File: config.mk
export PLATFORM = ihp-sg13g2
export DESIGN_NAME = seg_display_scheduler
export DESIGN_NICKNAME = d
export VERILOG_FILES = /design/src/rtl/seg_display_scheduler.sv
export SDC_FILE = /design/constraint.sdc
export NUM_CORES = 1
export LEC_CHECK = 0
export BUFFER_PORTS_ARGS = -buffer_cell sg13g2_buf_2
export CORE_UTILIZATION = 58
export CTS_CLUSTER_SIZE = 7
export DETAILED_ROUTE_END_ITERATION = 16
export PLACE_DENSITY_LB_ADDON = 0.25
export SLEW_MARGIN = 20
export SYNTH_ARGS = -nofsm -noshare
export SYNTH_HDL_FRONTEND = slang
export SYNTH_SLANG_ARGS = --single-unit
File: constraint.sdc
create_clock -name i_Clk -period 1.7 [get_ports i_Clk]
set_input_delay 0.085 -clock i_Clk [delete_from_list [all_inputs] [get_ports i_Clk]]
set_output_delay 0.085 -clock i_Clk [all_outputs]
set_load 0.05 [all_outputs]
File: src/rtl/seg_display_scheduler.sv
// -----------------------------------------------------------------------------
// seg_display_scheduler
//
// Time-shares a two-digit 7-segment display between two requesters. Each
// requester offers a byte through a req/ack handshake; the scheduler picks a
// winner round-robin, captures its byte, and shows it as two hex digits for
// at least DWELL_CYCLES clock cycles before it serves another request.
//
// Optional feature macro: SEG_SCHED_BLANK_LEADING_ZERO_EN
//   When defined, a zero high nibble blanks the left digit instead of
//   showing "0". The right digit is never blanked.
//
// Ports
//   i_Clk     system clock, rising edge
//   i_Rst     asynchronous active-high reset
//   i_Req     per-channel request (bit n = channel n)
//   i_Data0   channel 0 byte (high nibble -> digit 1, low nibble -> digit 2)
//   i_Data1   channel 1 byte (same mapping)
//   o_Ack     one-cycle pulse on the granted channel while its byte is captured
//   o_Busy    high in GRANT and DWELL
//   o_Owner   channel currently shown (valid while o_Valid is high)
//   o_Valid   low until the first grant after reset
//   o_Digit1  left digit, ABCDEFG active-high (bit 6 = A)
//   o_Digit2  right digit, ABCDEFG active-high
// -----------------------------------------------------------------------------
module seg_display_scheduler #(
    parameter int DWELL_CYCLES = 25_000_000,
    parameter int CNT_W        = 25
) (
    input  logic       i_Clk,
    input  logic       i_Rst,
    input  logic [1:0] i_Req,
    input  logic [7:0] i_Data0,
    input  logic [7:0] i_Data1,
    output logic [1:0] o_Ack,
    output logic       o_Busy,
    output logic       o_Owner,
    output logic       o_Valid,
    output logic [6:0] o_Digit1,
    output logic [6:0] o_Digit2
);

    typedef enum logic [1:0] {
        ST_IDLE  = 2'd0,
        ST_GRANT = 2'd1,
        ST_DWELL = 2'd2,
        ST_HOLD  = 2'd3
    } state_t;

    state_t           r_state;
    state_t           w_next;
    logic [CNT_W-1:0] r_cnt;
    logic             r_last_owner;
    logic             r_grant_ch;
    logic [1:0]       r_ack;
    logic             r_busy;
    logic             r_owner;
    logic             r_valid;
    logic [6:0]       r_digit1;
    logic [6:0]       r_digit2;

    logic             w_req_any;
    logic             w_cnt_last;
    logic             w_winner;
    logic [7:0]       w_sel_data;
    logic [6:0]       w_dig1;
    logic [6:0]       w_dig2;

    // Hex nibble to active-high ABCDEFG segment pattern.
    function automatic logic [6:0] hex_to_seg(input logic [3:0] nib);
        logic [6:0] seg;
        case (nib)
            4'h0:    seg = 7'h7E;
            4'h1:    seg = 7'h30;
            4'h2:    seg = 7'h6D;
            4'h3:    seg = 7'h79;
            4'h4:    seg = 7'h33;
            4'h5:    seg = 7'h5B;
            4'h6:    seg = 7'h5F;
            4'h7:    seg = 7'h70;
            4'h8:    seg = 7'h7F;
            4'h9:    seg = 7'h7B;
            4'hA:    seg = 7'h77;
            4'hB:    seg = 7'h1F;
            4'hC:    seg = 7'h4E;
            4'hD:    seg = 7'h3D;
            4'hE:    seg = 7'h4F;
            4'hF:    seg = 7'h47;
            default: seg = 7'h00;
        endcase
        return seg;
    endfunction

    // Next-state, arbitration and digit decode.
    always_comb begin
        w_next     = r_state;
        w_req_any  = (i_Req != 2'b00);
        w_cnt_last = (r_cnt == {CNT_W{1'b0}});
        // On a tie the channel that was not shown last wins.
        case (i_Req)
            2'b01:   w_winner = 1'b0;
            2'b10:   w_winner = 1'b1;
            2'b11:   w_winner = ~r_last_owner;
            default: w_winner = r_last_owner;
        endcase

        case (r_state)
            ST_IDLE, ST_HOLD: begin
                if (w_req_any) w_next = ST_GRANT;
                else           w_next = r_state;
            end
            ST_GRANT: w_next = ST_DWELL;
            ST_DWELL: begin
                if (w_cnt_last) w_next = w_req_any ? ST_GRANT : ST_HOLD;
                else            w_next = ST_DWELL;
            end
            default: w_next = ST_IDLE;
        endcase

        // Data is captured in GRANT whatever i_Req does in that cycle.
        w_sel_data = r_grant_ch ? i_Data1 : i_Data0;
        w_dig2     = hex_to_seg(w_sel_data[3:0]);
`ifdef SEG_SCHED_BLANK_LEADING_ZERO_EN
        if (w_sel_data[7:4] == 4'h0) w_dig1 = 7'h00;
        else                         w_dig1 = hex_to_seg(w_sel_data[7:4]);
`else
        w_dig1 = hex_to_seg(w_sel_data[7:4]);
`endif
    end

    // State register.
    always_ff @(posedge i_Clk or posedge i_Rst) begin
        if (i_Rst) r_state <= ST_IDLE;
        else       r_state <= w_next;
    end

    // Ack pulse, busy flag and winner latch; ack rises with entry to GRANT.
    always_ff @(posedge i_Clk or posedge i_Rst) begin
        if (i_Rst) begin
            r_ack      <= 2'b00;
            r_busy     <= 1'b0;
            r_grant_ch <= 1'b0;
        end else begin
            r_busy <= (w_next == ST_GRANT) || (w_next == ST_DWELL);
            if (w_next == ST_GRANT) begin
                r_ack      <= w_winner ? 2'b10 : 2'b01;
                r_grant_ch <= w_winner;
            end else begin
                r_ack      <= 2'b00;
                r_grant_ch <= r_grant_ch;
            end
        end
    end

    // Dwell counter: loads DWELL_CYCLES-1 in GRANT, counts down to 0 in DWELL.
    always_ff @(posedge i_Clk or posedge i_Rst) begin
        if (i_Rst) begin
            r_cnt <= {CNT_W{1'b0}};
        end else if (r_state == ST_GRANT) begin
            r_cnt <= CNT_W'(DWELL_CYCLES - 1);
        end else if ((r_state == ST_DWELL) && !w_cnt_last) begin
            r_cnt <= r_cnt - CNT_W'(1);
        end else begin
            r_cnt <= r_cnt;
        end
    end

    // Display registers and round-robin history, updated in GRANT.
    always_ff @(posedge i_Clk or posedge i_Rst) begin
        if (i_Rst) begin
            r_digit1     <= 7'h00;
            r_digit2     <= 7'h00;
            r_owner      <= 1'b0;
            r_valid      <= 1'b0;
            r_last_owner <= 1'b1;
        end else if (r_state == ST_GRANT) begin
            r_digit1     <= w_dig1;
            r_digit2     <= w_dig2;
            r_owner      <= r_grant_ch;
            r_valid      <= 1'b1;
            r_last_owner <= r_grant_ch;
        end else begin
            r_digit1     <= r_digit1;
            r_digit2     <= r_digit2;
            r_owner      <= r_owner;
            r_valid      <= r_valid;
            r_last_owner <= r_last_owner;
        end
    end

    assign o_Ack    = r_ack;
    assign o_Busy   = r_busy;
    assign o_Owner  = r_owner;
    assign o_Valid  = r_valid;
    assign o_Digit1 = r_digit1;
    assign o_Digit2 = r_digit2;

endmodule
==> qor.yml <==
outcome:
  status: "complete, no violations"
clocking:
  post-cts-setup-buffer-count: 0
  cts-root-buf: "buf_4"
  clkLatencyLatePin_ns: 0.23
  clk_pin_slew_worst_paths_ns: 0.04
  post_cts_resized: 0
  htree_levels: 3
  tritoncts: "built"
  clock_sinks: 48
  cts_buffers: 9
  cts_buffer_depth: 2
  ctsHoldBuffers: 0
run:
  cap_violations: 0
timing:
  rsz0062_at_grt: "false"
  setup_viol: 0
  finClkSkew_ns: 0.00553
  drv_slew: 0
  whs_ns: 0.0820
  final_hold_viol_count: 0
  slew-limit-headroom_pct: 84.2
  max_freq_ghz: 0.675
  min_period_over_period_pct: 87.2
  fin_setup_tns_ns: 0
  worst_pin_slew_ns: 0.395
  drv_fanout: 0
  min_period_ns: 1.48
hold_path:
  hp-class: "in -> reg"
  min_path_cells: 3
global_routing:
  grt_util_all_layers_pct: 7.48
  grt_max_degree: 9
  grt_pass1_vias: 2351
  grt_pass1_wl_mm: 13.8
  antenna_found_initial: 0
  grt_overflow_total: 0
synth:
  synth_seq_cells: 48
  ys_warn_count: 1
  muxShareOfSynthArea_pct: 4.86
  synthCells: 302
  ys_seq_area_share_pct: 48.4
  synth_comb_area_leader: "simple AND/OR/NAND/NOR gates"
  synthSimpleGateAreaFrac_pct: 25.7
  avgSynthCellArea_um2: 16.1
  syn-cell-area_mm2: 0.00486
  synth_compound_area_share_pct: 15.9
  synth-xor-area-share_pct: 0.897
  syn_nets: 322
  synthDistinctLibCells: 31
floorplan:
  core-area_mm2: 0.00793
  fp-row-count: 23
  die_h_um: 127
  tapCellCount: 0
  ioPinCount: 39
  start_util_pct: 61.3
  die_w_um: 127
  dieArea_mm2: 0.0160
worst_setup_path:
  start_kind: "register"
  crit_slowest_cell: "o21ai_1"
  crit_family: "simple AND/OR/NAND/NOR gates"
  critical_path_buf_inv_count: 0
  critPathCaptureType: "register"
  cp_data_arrival_time_ns: 1.59
  cp_slowest_stage_delay_ns: 0.33
  cp.depth: 5
  crit_chain: "or4_1 -> or4_1 -> o21ai_1 -> nand2_1 -> a21o_1"
  critPathMaxFanout: 8
  cp_common_cell: "or4_1"
  cp.required_ns: 1.81
  reg2regPathDepth: 5
  critPathKind: "reg -> reg"
power:
  ir_drop_uv: 6670
  sw_frac_of_total_pct: 33.1
  p_comb_share_pct: 37.3
  p_total_mw: 3.80
  internal-power_mw: 2.54
  p_per_area_mw_per_mm2: 704
  p_sw_mw: 1.26
  p_leak_nw: 187
  p_clk_share_pct: 11.1
  sequentialPowerShare_pct: 51.6
placement:
  dp_hpwl_mm: 6.32
  io_buffers: 38
  place_congestion: 0.491
cells_and_area:
  final_cell_mix: "dfrbpq_1, o21ai_1, buf_2, buf_1, nand2_1"
  area_growth_pct: 11.3
  antenna_cells: 0
  drive_above_1_share_pct: 14.6
  final_core_util_pct: 68.2
  layout_commonest_cell: "dfrbpq_1"
  nets: 384
drt:
  drt_iter0_markers: 157
  wl_mm: 8.15
  wl_per_cell_um: 22.5
  vias: 2362
  first_pass_iters: 4
  antenna_left: 0
  route.detailed.drc: 0
  avgViaCountPerCell: 6.52
## sequential cells by signal, indices dropped and copies added, names as in the netlist
register	count
r_cnt	25
o_Digit1	7
o_Digit2	7
o_Ack	2
r_state	2
o_Busy	1
o_Owner	1
o_Valid	1
r_grant_ch	1
r_last_owner	1
## routing by layer
layer / up-vias / wire, µm / track usage (%)
Metal5: - / 7 / 0
Metal4: 2 / 253 / 0
Metal3: 51 / 3580 / 11.5
Metal1: 1228 / - / -
Metal2: 1081 / 4310 / 19.4
## synth_stat cells
| cell type | count | area (µm²) |
|---|---|---|
| dfrbpq_1 | 48 | 2350 |
| o21ai_1 | 46 | 417 |
| nand2_1 | 29 | 210 |
| nand3_1 | 17 | 154 |
| buf_1 | 14 | 102 |
| nand2b_1 | 14 | 127 |
| nor2_1 | 14 | 102 |
| mux2_1 | 13 | 236 |
| a21o_1 | 11 | 140 |
| or2_1 | 11 | 99.8 |
| a21oi_1 | 10 | 90.7 |
| inv_1 | 9 | 49.0 |
| nor4_1 | 8 | 87.1 |
| or3_1 | 8 | 102 |
| a221oi_1 | 7 | 102 |
| nor3_1 | 7 | 63.5 |
| nor2b_1 | 6 | 54.4 |
| and2_1 | 5 | 45.4 |
| buf_2 | 3 | 27.2 |
| nand4_1 | 3 | 32.7 |
| or4_1 | 3 | 43.5 |
| a22oi_1 | 2 | 21.7 |
| buf_4 | 2 | 29.0 |
| nand3b_1 | 2 | 25.4 |
| or2_2 | 2 | 21.8 |
| or3_2 | 2 | 29.0 |
| xor2_1 | 2 | 29.0 |
| and3_1 | 1 | 12.7 |
| nor3_2 | 1 | 16.3 |
| nor4_2 | 1 | 21.8 |
| xnor2_1 | 1 | 14.5 |
## per-stage QoR
step,worst slack [ns],std cells,area [µm²]
4_1_cts,0.224,362,5410
3_3_place_gp,0.299,353,5280
5_1_grt,0.120,362,5410
3_5_place_dp,0.266,353,5280
2_1_floorplan,0.430,302,4860
6_report,0.217,362,5410
## cell families after synthesis
| family | count (synthesis) |
|---|---|
| AO/OA/AOI/OAI | 76 |
| AND/OR/NAND/NOR | 134 |
| multiplexers | 13 |
| buffers and inverters | 28 |
| flip-flops | 48 |
| XOR/XNOR | 3 |
## worst paths after layout
path	slack, ns	startpoint	to
max	0.22	r_cnt[10]$_DFFE_PP0P_	r_state[1]$_DFF_PP0_
max reg2reg	0.22	r_cnt[10]$_DFFE_PP0P_	r_state[1]$_DFF_PP0_
max in group asynchronous	1.00	i_Rst	r_cnt[17]$_DFFE_PP0P_
min	0.08	i_Req[1]	o_Ack[0]$_DFF_PP0_
min in group asynchronous	0.18	i_Rst	o_Digit1[2]$_DFFE_PP0P_
min reg2reg	0.28	o_Digit2[2]$_DFFE_PP0P_	o_Digit2[2]$_DFFE_PP0P_
## power by group through the flow
stage	Clock [mW]	Sequential (mW)	Combinational, mW
5_1_grt	0.477	1.99	1.56
4_1_cts	0.434	1.97	1.42
3_5_place_dp	0	1.98	1.42
3_3_place_gp	0	1.98	1.40
2_1_floorplan	0	2.29	0.737
6_report	0.423	1.96	1.42
## worst reg2reg max path, stage delays in order (launching register included)
cell	delay [ns]
dfrbpq_1	0.21
or4_1	0.27
or4_1	0.25
o21ai_1	0.34
nand2_1	0.17
a21o_1	0.13
## cell type report
cell class | count | area, µm²
Sequential cell | 48 | 2350
Timing Repair Buffer | 70 | 577
Inverter | 9 | 49.0
Fill cell | 394 | 2520
Clock buffer | 9 | 131
Multi-Input combinational cell | 226 | 2300
Note: power is estimated with default switching activity, not from simulation.
